===== src/rtl/mem_arb_pkg.sv =====
// Shared definitions for the memory arbiter: FSM state encoding, owner
// encoding and the block/word geometry used to build fill addresses.
package mem_arb_pkg;

    typedef enum logic [1:0] {
        ST_IDLE  = 2'd0,
        ST_FILL  = 2'd1,
        ST_WRITE = 2'd2
    } state_t;

    typedef enum logic {
        OWN_I = 1'b0,
        OWN_D = 1'b1
    } owner_t;

    // 8 words per block -> 3-bit word index; 16 bytes per block -> 4 offset bits.
    localparam int WORD_IDX_W   = 3;
    localparam int BLOCK_OFFS_W = 4;

endpackage


===== src/rtl/mem_arb_rr.sv =====
// Two-way round-robin picker. req[0] is the I-cache, req[1] the D-cache.
// A lone requester always wins; on a tie the side not granted last wins.
module mem_arb_rr
    import mem_arb_pkg::*;
(
    input  logic [1:0] req,
    input  logic       last_grant,
    input  logic       en,
    output logic       grant,
    output logic       grant_valid
);

    // Pick the winner from the request pattern and the previous grant.
    always_comb begin
        // NOTE: every combinational output gets a default first so no path
        // through the block leaves it unassigned (which would infer a latch).
        grant = OWN_I;
        case (req)
            2'b10:   grant = OWN_D;
            2'b11:   grant = ~last_grant;
            default: grant = OWN_I;
        endcase
    end

    assign grant_valid = en & (|req);

endmodule


===== src/rtl/mem_arbiter.sv =====
// Arbiter between the I-cache and D-cache miss controllers and the single
// main memory. Grants one requester at a time and sequences either an
// 8-word block fill or a single-word D-cache write onto the memory port.
//
// Build option: define MEM_ARB_PIPELINE_EN to issue the eight fill reads on
// consecutive cycles (up to MEM_LAT reads in flight). Without it, only one
// read is outstanding at a time and each new read is issued in the cycle
// the previous word returns.
module mem_arbiter
    import mem_arb_pkg::*;
#(
    parameter int ADDR_W  = 16,
    parameter int DATA_W  = 16,
    parameter int WORDS   = 8,
    parameter int MEM_LAT = 4
)
(
    input  logic                  clk,
    input  logic                  rst_n,
    input  logic                  i_req,
    input  logic [ADDR_W-1:0]     i_addr,
    input  logic                  d_req,
    input  logic                  d_wr,
    input  logic [ADDR_W-1:0]     d_addr,
    input  logic [DATA_W-1:0]     d_wdata,
    output logic [DATA_W-1:0]     fill_data,
    output logic [WORD_IDX_W-1:0] fill_word,
    output logic                  i_fill_valid,
    output logic                  d_fill_valid,
    output logic                  i_done,
    output logic                  d_done,
    output logic [ADDR_W-1:0]     mem_addr,
    output logic                  mem_enable,
    output logic                  mem_wr,
    output logic [DATA_W-1:0]     mem_wdata,
    input  logic [DATA_W-1:0]     mem_rdata,
    input  logic                  mem_valid,
    output logic                  busy
);

    localparam logic [WORD_IDX_W-1:0] LAST_WORD = WORD_IDX_W'(WORDS - 1);

    // In-flight read counter never exceeds the memory latency.
    localparam int IF_W = $clog2(MEM_LAT + 1);
`ifdef MEM_ARB_PIPELINE_EN
    localparam int MAX_OUT = MEM_LAT;
`else
    localparam int MAX_OUT = 1;
`endif
    localparam logic [IF_W-1:0] MAX_OUT_V = IF_W'(MAX_OUT);

    state_t                  r_state;
    state_t                  w_next_state;
    owner_t                  r_owner;
    owner_t                  r_last_grant;
    logic [WORD_IDX_W-1:0]   r_issue_cnt;
    logic                    r_issue_all;
    logic [WORD_IDX_W-1:0]   r_ret_cnt;
    logic [IF_W-1:0]         r_inflight;

    logic                    w_grant;
    logic                    w_grant_valid;
    logic                    w_rd_valid;
    logic                    w_issue;
    logic                    w_fill_last;
    logic [ADDR_W-1:0]       w_base;
    logic [ADDR_W-1:0]       w_fill_addr;

    // Byte offset within the block comes from the word counter, and write
    // addresses are word aligned, so these request bits carry no information.
    logic                    w_unused_addr_bits;
    assign w_unused_addr_bits = ^{i_addr[BLOCK_OFFS_W-1:0], d_addr[0]};

    mem_arb_rr u_rr (
        .req         ({d_req, i_req}),
        .last_grant  (r_last_grant),
        .en          (r_state == ST_IDLE),
        .grant       (w_grant),
        .grant_valid (w_grant_valid)
    );

    // The owner holds its address stable until done, so it is read live.
    assign w_base      = (r_owner == OWN_D) ? d_addr : i_addr;
    assign w_fill_addr = {w_base[ADDR_W-1:BLOCK_OFFS_W], r_issue_cnt, 1'b0};

    // A return only counts if we actually have a read outstanding; this
    // discards stale mem_valid pulses from reads issued before a reset.
    assign w_rd_valid  = (r_state == ST_FILL) && mem_valid && (r_inflight != '0);
    // A slot frees up in the same cycle a word returns.
    assign w_issue     = (r_state == ST_FILL) && !r_issue_all &&
                         ((r_inflight < MAX_OUT_V) || w_rd_valid);
    assign w_fill_last = w_rd_valid && (r_ret_cnt == LAST_WORD);

    // State register.
    always_ff @(posedge clk or negedge rst_n) begin
        // NOTE: state is updated with non-blocking assignments so every
        // flop samples pre-edge values regardless of process ordering.
        if (!rst_n) r_state <= ST_IDLE;
        else        r_state <= w_next_state;
    end

    // Latch the winner of arbitration as owner and as round-robin history.
    always_ff @(posedge clk or negedge rst_n) begin
        if (!rst_n) begin
            r_owner      <= OWN_I;
            r_last_grant <= OWN_D;
        end else if (w_grant_valid) begin
            r_owner      <= owner_t'(w_grant);
            r_last_grant <= owner_t'(w_grant);
        end
    end

    // Issue / return / in-flight counters; held at zero outside FILL.
    always_ff @(posedge clk or negedge rst_n) begin
        if (!rst_n) begin
            r_issue_cnt <= '0;
            r_issue_all <= 1'b0;
            r_ret_cnt   <= '0;
            r_inflight  <= '0;
        end else if (r_state != ST_FILL) begin
            r_issue_cnt <= '0;
            r_issue_all <= 1'b0;
            r_ret_cnt   <= '0;
            r_inflight  <= '0;
        end else begin
            if (w_issue) begin
                if (r_issue_cnt == LAST_WORD) r_issue_all <= 1'b1;
                else                          r_issue_cnt <= r_issue_cnt + WORD_IDX_W'(1);
            end
            if (w_rd_valid) r_ret_cnt <= r_ret_cnt + WORD_IDX_W'(1);
            case ({w_issue, w_rd_valid})
                2'b10:   r_inflight <= r_inflight + IF_W'(1);
                2'b01:   r_inflight <= r_inflight - IF_W'(1);
                default: r_inflight <= r_inflight;
            endcase
        end
    end

    // Next-state logic.
    always_comb begin
        w_next_state = r_state;
        case (r_state)
            ST_IDLE: begin
                if (w_grant_valid)
                    w_next_state = (w_grant == OWN_D && d_wr) ? ST_WRITE : ST_FILL;
            end
            ST_FILL:  if (w_fill_last) w_next_state = ST_IDLE;
            ST_WRITE: w_next_state = ST_IDLE;
            default:  w_next_state = ST_IDLE;
        endcase
    end

    // Output decode from state and the fill datapath.
    always_comb begin
        fill_data    = '0;
        fill_word    = '0;
        i_fill_valid = 1'b0;
        d_fill_valid = 1'b0;
        i_done       = 1'b0;
        d_done       = 1'b0;
        mem_addr     = '0;
        mem_enable   = 1'b0;
        mem_wr       = 1'b0;
        mem_wdata    = '0;
        busy         = 1'b0;
        case (r_state)
            ST_FILL: begin
                busy       = 1'b1;
                mem_addr   = w_fill_addr;
                mem_enable = w_issue;
                if (w_rd_valid) begin
                    fill_data = mem_rdata;
                    fill_word = r_ret_cnt;
                end
                i_fill_valid = w_rd_valid  && (r_owner == OWN_I);
                d_fill_valid = w_rd_valid  && (r_owner == OWN_D);
                i_done       = w_fill_last && (r_owner == OWN_I);
                d_done       = w_fill_last && (r_owner == OWN_D);
            end
            ST_WRITE: begin
                busy       = 1'b1;
                mem_enable = 1'b1;
                mem_wr     = 1'b1;
                mem_addr   = {d_addr[ADDR_W-1:1], 1'b0};
                mem_wdata  = d_wdata;
                d_done     = 1'b1;
            end
            default: ;
        endcase
    end

endmodule


===== config.mk =====
export PLATFORM = ihp-sg13g2
export DESIGN_NAME = mem_arbiter
export DESIGN_NICKNAME = d
export VERILOG_FILES = /design/src/rtl/mem_arb_pkg.sv /design/src/rtl/mem_arb_rr.sv /design/src/rtl/mem_arbiter.sv
export SDC_FILE = /design/constraint.sdc
export NUM_CORES = 1
export LEC_CHECK = 0
export BUFFER_PORTS_ARGS = -buffer_cell sg13g2_buf_2
export CORE_MARGIN = 30
export CORE_UTILIZATION = 37
export DETAILED_ROUTE_END_ITERATION = 6
export PLACE_DENSITY = 0.8
export SETUP_SLACK_MARGIN = 0.1
export SYNTH_ARGS = -nofsm -noshare
export SYNTH_HDL_FRONTEND = slang
export SYNTH_SLANG_ARGS = --single-unit

===== constraint.sdc =====
create_clock -name clk -period 0.85 [get_ports clk]
set_clock_uncertainty 0.1 [all_clocks]
set_input_delay 0.085 -clock clk [delete_from_list [all_inputs] [get_ports clk]]
set_output_delay 0.085 -clock clk [all_outputs]
set_load 0.01 [all_outputs]

==> key figures, run 1 <==
STA
  • Final Max Slew Viols: 0
  • Worst slew margin relative to its limit: 93.5%
  • Shortest clock period the worst path allows after layout: 1.14 ns
  • Number of max-fanout violations in the final report: 0
  • Worst hold margin: -0.00448 ns
  • Final Hold Violating Endpoints: 1
  • RSZ-0062 raised after global routing: true
  • Setup violators final: between 70 and 80
  • Measured slew at the worst slew-check pin: 0.163 ns
  • Fin crit share: 134%
  • Fmax achieved: 879 MHz
  • Smallest setup slack after layout: -0.288 ns

Clocking
  • Worst-Skew Late Latency: 0.17 ns
  • CTS tree: done
  • Count of hold-fix buffers inserted at cts: 1
  • Sink count of the clock tree: 14
  • CTS Buf Count: 3
  • Library cell used as clock root buffer: sg13g2_buf_4
  • Maximum level of the CTS H-tree: 1
  • Register clock-pin slew on the reported worst setup and hold paths: 0.05 ns
  • Clock Tree Buf Depth: 2

Floorplan
  • Boundary pin count: 128
  • Vertical die dimension: 139 µm
  • Floorplan die width: 139 µm
  • Initial Utilization: 38.8%
  • Number of standard-cell rows in the floorplan: 20
  • Full die area: 0.0193 mm²
  • Core region area: 0.00595 mm²
  • Tap cell instance count: 0

Placement
  • Count of input and output buffers: between 100 and 150
  • Placed Instance Area: 0.00368 mm²
  • Placed cell count: roughly 330
  • Post-DP HPWL: 8190 µm
  • Weighted congestion reported at the end of routability-driven placement: approximately 0.63

Detailed routing
  • Average wire per cell in the routed design: 28.0 µm
  • Via density: 5.10
  • Total iterations of the first detailed-routing run: 4
  • Antenna viol nets, final: 0
  • Detailed-route via count: 1,763
  • Number of DRC markers in iteration 0: between 80 and 90
  • Routed wire length: about 9700 µm
  • DRC violation count after routing: 0

Run status
  • Outcome: complete, but fails checks
  • Failing checks: hold timing, setup timing

Critical path
  • Req. time, crit path: 0.66 ns
  • Setup crit end kind: output pin
  • Critical path peak fanout: 7
  • Data arrival time of the critical path: 0.95 ns
  • Kind of critical path: reg2out
  • CP Launch Type: register

Global route
  • Total track usage: 6.41%
  • Gr ovfl total: 0
  • Number of global-route vias before repair: 1,764
  • Wire length of the first global-routing pass: 13,500 µm
  • Initial antenna violation count: 0
  • Largest net degree at the start of global routing: 9

Power and ir drop
  • Worst voltage drop across the vdd grid: around 7600 µV
  • Sequential fraction of design power: 39.1%
  • Leakage power of the design: 156 nW
  • Switching Power: 0.00103 W
  • Internal power contribution: 0.00228 W
  • Power density over the cells: 806 mW/mm²
  • Post-layout power: ~0.0033 W
  • Portion of total power attributed to combinational logic: 52.6%
  • Relative contribution of the clock network to total power: approximately 8%
  • Switching Share: 31.1%

Layout
  • Final instance count without filler cells: around 350
  • Proportion of layout cells with a drive suffix above 1: about half
  • Signed area change from the synthesized netlist to the final layout: 77.8%
  • Nets: 417
  • Most used cells in the layout excluding fill and tap cells: sg13g2_buf_2, sg13g2_and2_1, sg13g2_buf_1
  • Antenna diode count: 0
  • Summed area of non-filler cells in the final layout: 0.00411 mm²
  • Most common cell after layout, fill and taps aside: sg13g2_buf_2

Logic synthesis
  • Synth Cell Area: between 0.002 and 0.0025 mm²
  • Count of different cell masters after synthesis: 27
  • Seq/Total Area, Yosys: 29.7%
  • Post-Syn Area per Cell: roughly 13 µm²
  • Number of synthesized register bits: 14
  • Net Count, Synth: 245
  • Count of synthesis-stage warnings from yosys: 1
  • Number of standard cells after synthesis: 175

Job
  • Max-cap check violation count: 0

Min path
  • Class of the worst hold path: in2reg
-- worst paths after layout --
check                                 end  cells after the start     startpoint  slack [ns]
hold / removal                 r_state[1]                      3          d_req      -0.004
setup reg to reg           r_issue_cnt[1]                      6  r_inflight[2]       -0.26
max in group asynchronous     r_issue_all                      2          rst_n        0.47
min in group asynchronous  r_issue_cnt[0]                      1          rst_n        0.06
hold reg to reg                   r_owner                      2   r_last_grant        0.25
setup / recovery             fill_word[1]                      5     r_state[1]       -0.29
-- sequential cells by signal, summed over array words and instances (netlist names) --
register	flops
r_inflight	3
r_issue_cnt	3
r_ret_cnt	3
r_state	2
r_issue_all	1
r_last_grant	1
r_owner	1
-- cell families after synthesis --
logic type	synth area share, %
AO/OA/AOI/OAI	14.1
buffers and inverters	12.3
flip-flops	29.7
multiplexers	12.6
other	0.314
AND/OR/NAND/NOR	31.0
-- metal layers --
| layer | GRT usage (%) | part of all wire, % | vias to the layer above | routed length (µm) |
|---|---|---|---|---|
| Metal1 | - | - | 939 | - |
| Metal4 | 0.163 | 3.8 | 0 | 367 |
| Metal2 | 15.6 | 50 | 777 | 4800 |
| Metal3 | 10.5 | 47 | 47 | 4510 |
| Metal5 | 0 | 0 | - | 0 |
-- Yosys cell counts, drive strengths merged --
cell type	instances	area share (%)
a21oi	4	1.6
a221oi	3	1.9
a22oi	16	7.5
and2	41	16
and3	1	0.55
buf	12	6.6
dfrbpq	14	30
inv	24	5.7
mux2	16	13
nand2	10	3.1
nand2b	2	1.0
nand3	1	0.39
nand3b	2	1.1
nand4	2	0.94
nor2	5	1.6
nor2b	3	1.2
nor3	7	3.4
nor4	1	0.47
o21ai	8	3.1
or3	2	1.1
tielo	1	0.31
-- what timing repair did --
| action | in CTS | in global routing |
|---|---|---|
| endpoints found under the hold margin | 1 | 1 |
| setup endpoints to repair | 71 | 71 |
| resized for setup | 32 | 10 |
| pin swaps | 15 | 2 |
| setup buffers | 12 | 3 |
-- critical path, cell delays in order (launching register included) --
cell	delay, ns
sg13g2_dfrbpq_2	0.20
sg13g2_nand2b_2	0.11
sg13g2_nor3_2	0.13
sg13g2_buf_2	0.14
sg13g2_and2_1	0.11
sg13g2_buf_2	0.09
-- power by group through the flow --
stage	clock network [W]	registers, W	logic (W)
after floorplan	0	0.00127	0.000944
after global placement	0	0.00128	0.00153
after detailed placement	0	0.00128	0.00157
after CTS	0.000287	0.00128	0.00168
after global routing	0.000303	0.00131	0.00189
final	0.000273	0.00130	0.00174
-- per-stage QoR --
step	util [%]	setup slack (ns)	setup TNS [ns]	hold WS, ns
2_1_floorplan	-	-0.0295	-0.520	0.0820
3_3_place_gp	61.8	-0.0867	-3.30	0.166
3_5_place_dp	61.8	-0.0988	-4.49	0.167
4_1_cts	67.9	-0.292	-15.07	-0.0126
5_1_grt	69.0	-0.367	-19.45	-0.00279
6_report	69.0	-0.288	-15.26	-0.00448
-- layout make-up --
cell class | count | area [µm²]
Clock buffer | 4 | 50.8
Fill cell | 292 | 1850
Inverter | 24 | 143
Multi-Input combinational cell | 124 | 1400
Sequential cell | 14 | 700
Tie cell | 1 | 7.26
Timing Repair Buffer | 179 | 1810
Note: power is estimated with default switching activity, not from simulation.
==> run 2: changes to the inputs <==
--- a/config.mk
+++ b/config.mk
@@ -10,6 +10,7 @@
 export CORE_UTILIZATION = 37
 export DETAILED_ROUTE_END_ITERATION = 6
 export PLACE_DENSITY = 0.8
+export RECOVER_POWER = 50
 export SETUP_SLACK_MARGIN = 0.1
 export SYNTH_ARGS = -nofsm -noshare
 export SYNTH_HDL_FRONTEND = slang
==> run 2 against run 1 <==
Compared with the run above:
- the run still ends with hold timing, setup timing unresolved
- cell area fell by 0.44%
- clock power about the same
- worst setup slack about the same
- cell count stayed put
- largest power group unchanged
- total power decreased by 0.15%
- largest cell class unchanged
- count of clock-buffer cells in the layout unchanged
- register-to-register slack barely moved
==> key figures, run 2 (synthesis gave the netlist of run 1 again) <==
STA
  • Worst hold margin: -0.00448 ns (unchanged)
  • Setup violators final: 71 (unchanged)
  • Shortest clock period the worst path allows after layout: 1.14 ns (+0.00000500 ns)
  • Summed negative setup slack over all endpoints: -15.26 ns (-0.00460 ns)
  • Smallest setup slack after layout: -0.288 ns (-0.00000500 ns)
  • Fin crit share: 134% (about the same)
  • Fmax achieved: 879 MHz (about the same)
  • Measured slew at the worst slew-check pin: 0.217 ns (+0.0543 ns)
  • Final Max Slew Viols: 0 (unchanged)
  • Number of max-fanout violations in the final report: 0 (unchanged)
  • Worst slew margin relative to its limit: 91.3% (-2.2 points)
  • Final Hold Violating Endpoints: 1 (unchanged)
  • RSZ-0062 raised after global routing: true

Floorplan
  • Floorplan die width: 139 µm (unchanged)
  • Full die area: 0.0193 mm² (unchanged)
  • Initial Utilization: 38.8% (unchanged)
  • Tap cell instance count: 0 (unchanged)
  • Number of standard-cell rows in the floorplan: 20 (unchanged)
  • Boundary pin count: 128 (unchanged)
  • Vertical die dimension: 139 µm (unchanged)
  • Core region area: 0.00595 mm² (unchanged)

Critical path
  • CP Launch Type: register
  • Req. time, crit path: 0.66 ns (about the same)
  • Setup crit end kind: output pin
  • Data arrival time of the critical path: 0.95 ns (about the same)
  • R2R cell count: 6 (unchanged)
  • Kind of critical path: reg2out
  • Critical path peak fanout: 7 (unchanged)

Global route
  • GR Util Metal4: 0.163% (unchanged)
  • Gr ovfl total: 0 (unchanged)
  • Metal2 Resource Use GR: 15.6% (unchanged)
  • Wire length of the first global-routing pass: 13,500 µm (unchanged)
  • Total track usage: 6.41% (unchanged)
  • Peak-usage layer in the global routing report: Metal2
  • Metal3 track demand over resource in global routing: 10.5% (unchanged)
  • Number of global-route vias before repair: 1,764 (unchanged)
  • Largest net degree at the start of global routing: 9 (unchanged)
  • Initial antenna violation count: 0 (unchanged)

Layout
  • Storage cell area: 700 µm² (unchanged)
  • Biggest regs: r_inflight (3), r_issue_cnt (3), r_ret_cnt (3)
  • Summed area of non-filler cells in the final layout: 0.00409 mm² (-0.44%)
  • Signed area change from the synthesized netlist to the final layout: 77.0%
  • Proportion of layout cells with a drive suffix above 1: 49.7% (-0.58 points)
  • Most used cells in the layout excluding fill and tap cells: sg13g2_buf_2, sg13g2_and2_1, sg13g2_buf_1
  • Most common cell after layout, fill and taps aside: sg13g2_buf_2
  • Fill cell instance count of the final layout: 293 (+0.34%)
  • Antenna diode count: 0 (unchanged)
  • Nets: 417 (unchanged)
  • Area occupied by multi-input gates: 0.00140 mm² (unchanged)

Min path
  • Hold Path Stages: 3 (unchanged)
  • Class of the worst hold path: in2reg

Power and ir drop
  • Relative contribution of the clock network to total power: 8.3% (about the same)
  • Leakage power of the design: 157 nW (+0.34%)
  • Sequential fraction of design power: 39.2% (about the same)
  • Switching Power: 0.00103 W (about the same)
  • Internal power contribution: 0.00228 W (-0.20%)
  • Switching Share: 31.1% (about the same)
  • Worst voltage drop across the vdd grid: 7590 µV (about the same)
  • Portion of total power attributed to combinational logic: 52.6% (about the same)
  • Power density over the cells: 809 mW/mm² (+0.29%)

Placement
  • Placed Instance Area: 0.00368 mm² (unchanged)
  • Count of input and output buffers: 121 (unchanged)
  • Pre-CTS setup slack: -0.0988 ns (unchanged)
  • Weighted congestion reported at the end of routability-driven placement: 0.630 (unchanged)
  • Post-DP HPWL: 8190 µm (unchanged)

Detailed routing
  • DRC violation count after routing: 0 (unchanged)
  • Routed wire length: 9680 µm (about the same)
  • Via density: 5.10 (unchanged)
  • Antenna viol nets, final: 0 (unchanged)
  • Metal4 routed wirelength: 367 µm (unchanged)
  • Metal3 Routed Length: 4510 µm (unchanged)
  • Total iterations of the first detailed-routing run: 4 (unchanged)
  • Routed length on Metal2: 4800 µm (about the same)
  • Detailed-route via count: 1,763 (unchanged)
  • Number of DRC markers in iteration 0: 81 (unchanged)
  • Average wire per cell in the routed design: 28.0 µm (about the same)

Clocking
  • Library cell used as clock root buffer: sg13g2_buf_4
  • CTS Buf Count: 3 (unchanged)
  • Register clock-pin slew on the reported worst setup and hold paths: 0.05 ns (about the same)
  • Sink count of the clock tree: 14 (unchanged)
  • Clock Tree Buf Depth: 2 (unchanged)
  • CTS tree: done
  • Maximum level of the CTS H-tree: 1 (unchanged)
  • Worst-Skew Late Latency: 0.17 ns (about the same)
  • Count of hold-fix buffers inserted at cts: 1 (unchanged)

Run status
  • Outcome: complete, but fails checks
  • Failing checks: hold timing, setup timing

Job
  • Max-cap check violation count: 0 (unchanged)
-- run 2: cell types whose count changed in the layout (fill, tap and decap cells not counted) --
cell and delta:
sg13g2_buf_8 -1, sg13g2_buf_1 +2, sg13g2_buf_2 -1
-- run 2: power groups by stage --
stage	Clock [W]	Combinational, W	Sequential, W
global route	0.000303	0.00188	0.00131
global placement	0	0.00153	0.00128
floorplan	0	0.000944	0.00127
detailed placement	0	0.00157	0.00128
CTS	0.000287	0.00168	0.00128
finish	0.000273	0.00174	0.00130
-- run 2: cell type report --
cell class	count	area share (%)
Multi-Input combinational cell	124	34.2
Clock buffer	4	1.24
Inverter	24	3.51
Tie cell	1	0.178
Timing Repair Buffer	179	43.7
Sequential cell	14	17.1
-- run 2: worst paths after layout --
| path | start | endpoint | slack, ns |
|---|---|---|---|
| max | r_state[1] | fill_word[1] | -0.29 |
| min | d_req | r_state[1] | -0.004 |
| max reg2reg | r_inflight[2] | r_issue_cnt[1] | -0.26 |
| min reg2reg | r_last_grant | r_owner | 0.25 |
| max in group asynchronous | rst_n | r_issue_all | 0.23 |
| min in group asynchronous | rst_n | r_ret_cnt[2] | 0.14 |
-- run 2: layer usage --
metal | vias up | share of wire (%)
Metal2 | 777 | 50
Metal1 | 939 | -
Metal3 | 47 | 47
Metal5 | - | 0
Metal4 | 0 | 3.8
-- run 2: worst max-delay path: stages (launching register included) --
cell and delay, ns:
sg13g2_dfrbpq_2 0.20, sg13g2_nand2b_2 0.11, sg13g2_nor3_2 0.13, sg13g2_buf_2 0.14, sg13g2_and2_1 0.11, sg13g2_buf_2 0.09
-- run 2: timing repair --
action                                  in CTS  in global routing
cloned                                       0                  0
hold endpoints to repair                     1                  1
pin swaps                                   15                  2
setup buffers                               12                  3
gates resized for setup                     32                 10
endpoints found under the setup margin      71                 71
-- run 2: metrics by stage --
stage,total power [W],cells,util (%)
final,0.00331,346,68.7
after detailed placement,0.00285,326,61.8
after global placement,0.00281,326,61.8
after global routing,0.00350,346,68.7
after floorplan,0.00221,175,-
after CTS,0.00324,343,67.9
==> run 3: changes to the inputs <==
--- a/config.mk
+++ b/config.mk
@@ -6,6 +6,7 @@
 export NUM_CORES = 1
 export LEC_CHECK = 0
 export BUFFER_PORTS_ARGS = -buffer_cell sg13g2_buf_2
+export CORE_ASPECT_RATIO = 0.7
 export CORE_MARGIN = 30
 export CORE_UTILIZATION = 37
 export DETAILED_ROUTE_END_ITERATION = 6
==> run 3 against run 2 <==
Compared with the run above:
- the flow finishes with violations (setup timing)
- clock power fell by 1%
- critical path depth increased by 3
- worst hold slack better by 0.0055 ns
==> key figures, run 3 (synthesis gave the netlist of run 1 again) <==
Run status
  • Outcome: complete, but fails checks
  • Failing checks: setup timing

Global route
  • Total track usage: 6.37% (-0.039 points)
  • Gr ovfl total: 0 (unchanged)
  • Number of global-route vias before repair: 1,809 (+2.6%)
  • Initial antenna violation count: 0 (unchanged)
  • Wire length of the first global-routing pass: 13,300 µm (-1.7%)
  • Largest net degree at the start of global routing: 9 (unchanged)

Floorplan
  • Core region area: 0.00605 mm² (+1.6%)
  • Initial Utilization: 38.2% (-0.61 points)
  • Vertical die dimension: 126 µm (-9.3%)
  • Floorplan die width: 154 µm (+11%)
  • Number of standard-cell rows in the floorplan: 17 (-15%)
  • Full die area: 0.0195 mm² (+0.78%)
  • Boundary pin count: 128 (unchanged)
  • Tap cell instance count: 0 (unchanged)

Layout
  • Signed area change from the synthesized netlist to the final layout: 81.5%
  • Proportion of layout cells with a drive suffix above 1: 50.7% (+1.0 points)
  • Biggest regs: r_inflight (3), r_issue_cnt (3), r_ret_cnt (3)
  • Most common cell after layout, fill and taps aside: sg13g2_buf_2
  • Nets: 422 (+1.2%)
  • Most used cells in the layout excluding fill and tap cells: sg13g2_buf_2, sg13g2_and2_1, sg13g2_buf_1
  • Antenna diode count: 0 (unchanged)

Power and ir drop
  • Sequential fraction of design power: 37.6% (-1.6 points)
  • Portion of total power attributed to combinational logic: 54.5% (+1.9 points)
  • Leakage power of the design: 159 nW (+1.1%)
  • Switching Power: 0.00105 W (+1.6%)
  • Power density over the cells: 813 mW/mm² (+0.58%)
  • Internal power contribution: 0.00236 W (+3.8%)
  • Switching Share: 30.7% (-0.47 points)
  • Worst voltage drop across the vdd grid: 14,800 µV (+94%)
  • Relative contribution of the clock network to total power: 7.9% (-0.4 points)

Clocking
  • Count of hold-fix buffers inserted at cts: 1 (unchanged)
  • CTS tree: done
  • Sink count of the clock tree: 14 (unchanged)
  • Maximum level of the CTS H-tree: 1 (unchanged)
  • Register clock-pin slew on the reported worst setup and hold paths: 0.05 ns (about the same)
  • Library cell used as clock root buffer: sg13g2_buf_4
  • Worst-Skew Late Latency: 0.18 ns (about the same)
  • CTS Buf Count: 3 (unchanged)
  • Clock Tree Buf Depth: 2 (unchanged)

Critical path
  • R2R cell count: 10 (+4)
  • Req. time, crit path: 0.66 ns (about the same)
  • Cell type group with the largest total delay on the critical path: buffers and inverters
  • Worst path slowest cell: sg13g2_dfrbpq_2
  • Critical path's largest stage delay: 0.19 ns (about the same)
  • Cell occurring most often along the worst timing path: sg13g2_buf_2
  • Worst reg-to-reg setup slack: -0.32 ns (-0.06 ns)
  • Cells traversed along the worst timing path: buf_2 > buf_8 > nor2b_2 > buf_2 > buf_8 > a22oi_1 > inv_1 > buf_2
  • Setup crit end kind: output pin
  • Data arrival time of the critical path: 0.99 ns (+0.04 ns)
  • Sum of buffers and inverters on the critical path: 6 (+4)
  • Capturing point of the worst reg2reg path: r_ret_cnt[2]
  • Critical R2R Launch: r_state[1]
  • Critical path peak fanout: 7 (unchanged)
  • CP Launch Type: register
  • Kind of critical path: reg2out

STA
  • RSZ-0062 raised after global routing: true
  • Final Max Slew Viols: 0 (unchanged)
  • Measured slew at the worst slew-check pin: 0.221 ns (+0.00368 ns)
  • Shortest clock period the worst path allows after layout: 1.18 ns (+0.0375 ns)
  • Fmax achieved: 851 MHz (-3.2%)
  • Number of max-fanout violations in the final report: 0 (unchanged)
  • Summed negative setup slack over all endpoints: -18.08 ns (-2.82 ns)
  • Smallest setup slack after layout: -0.325 ns (-0.0375 ns)
  • Worst slew margin relative to its limit: 91.2% (-0.15 points)
  • Worst hold margin: 0.000977 ns (+0.00545 ns)
  • Fin crit share: 138% (+4.4 points)
  • Setup violators final: 71 (unchanged)
  • Final Hold Violating Endpoints: 0 (-1)

Placement
  • Count of input and output buffers: 121 (unchanged)
  • Weighted congestion reported at the end of routability-driven placement: 0.569 (-9.7%)
  • Post-DP HPWL: 8210 µm (+0.20%)

Detailed routing
  • Total iterations of the first detailed-routing run: 4 (unchanged)
  • Routed wire length: 9760 µm (+0.86%)
  • Antenna viol nets, final: 0 (unchanged)
  • Average wire per cell in the routed design: 27.8 µm (-0.58%)
  • DRC violation count after routing: 0 (unchanged)
  • Detailed-route via count: 1,781 (+1.0%)
  • Via density: 5.07 (-0.42%)
  • Number of DRC markers in iteration 0: 110 (+36%)

Job
  • Max-cap check violation count: 0 (unchanged)

Min path
  • Startpoint of the lowest-slack hold path: d_req
  • Hold Path Stages: 3 (unchanged)
  • Class of the worst hold path: in2reg
  • Hold endpoint: r_state[1]
==> run 3: cell count changes in the layout (fill, tap and decap cells not counted), sizes merged <==
cell and delta:
buf +5
==> run 3: power groups by stage <==
stage                     Combinational, W  Clock [W]  Sequential (W)
after detailed placement           0.00160          0         0.00129
after floorplan                   0.000944          0         0.00127
after global placement             0.00155          0         0.00129
after CTS                          0.00167   0.000273         0.00128
after global routing               0.00200   0.000296         0.00130
final                              0.00186   0.000269         0.00128
==> run 3: timing repair <==
item / CTS / global route
setup endpoints to repair: 71 / 71
setup buffers: 16 / 3
hold endpoints to repair: 1 / 1
pin swaps: 47 / 11
resized for setup: 28 / 17
==> run 3: worst max-delay path by stage <==
stage,from,to,cells past startpoint
final,r_state[1],mem_addr[12],8
after global routing,r_state[1],mem_addr[12],8
after CTS,r_state[1],fill_data[2],5
after detailed placement,r_state[1],fill_data[2],5
after global placement,r_state[1],fill_data[8],5
after floorplan,r_state[1],d_fill_valid,4
==> run 3: stage by stage <==
stage / cells / utilization [%] / instance area, µm² / total power [W] / setup WS, ns
finish: 351 / 69.3 / 4190 / 0.00341 / -0.325
global route: 351 / 69.3 / 4190 / 0.00359 / -0.391
CTS: 348 / 67.0 / 4050 / 0.00323 / -0.325
detailed placement: 327 / 61.6 / 3720 / 0.00288 / -0.161
global placement: 327 / 61.6 / 3720 / 0.00284 / -0.115
floorplan: 175 / - / 2340 / 0.00221 / -0.0295
==> run 3: routing by layer <==
metal   routed length [µm]  vias up  share of wire, %  track usage (%)
Metal5                   0        -                 0                0
Metal4                 244        0               2.5            0.187
Metal3                3390       42                35             8.57
Metal2                6130      791                63             17.9
Metal1                   -      948                 -                -
==> run 3: layout make-up <==
type                    count  area, µm²
tie cells                   1       7.26
repair buffers            184       1890
inverters                  24        136
clock buffers               4       50.8
multi-input cells         124       1410
flip-flops and latches     14        697
fillers                   290       1850
==> run 3: tightest hold or removal path: cells and delay by family <==
| family | cells | cell delay [ns] |
|---|---|---|
| buffers and inverters | 1 | 0.07 |
| AND/OR/NAND/NOR | 2 | 0.09 |
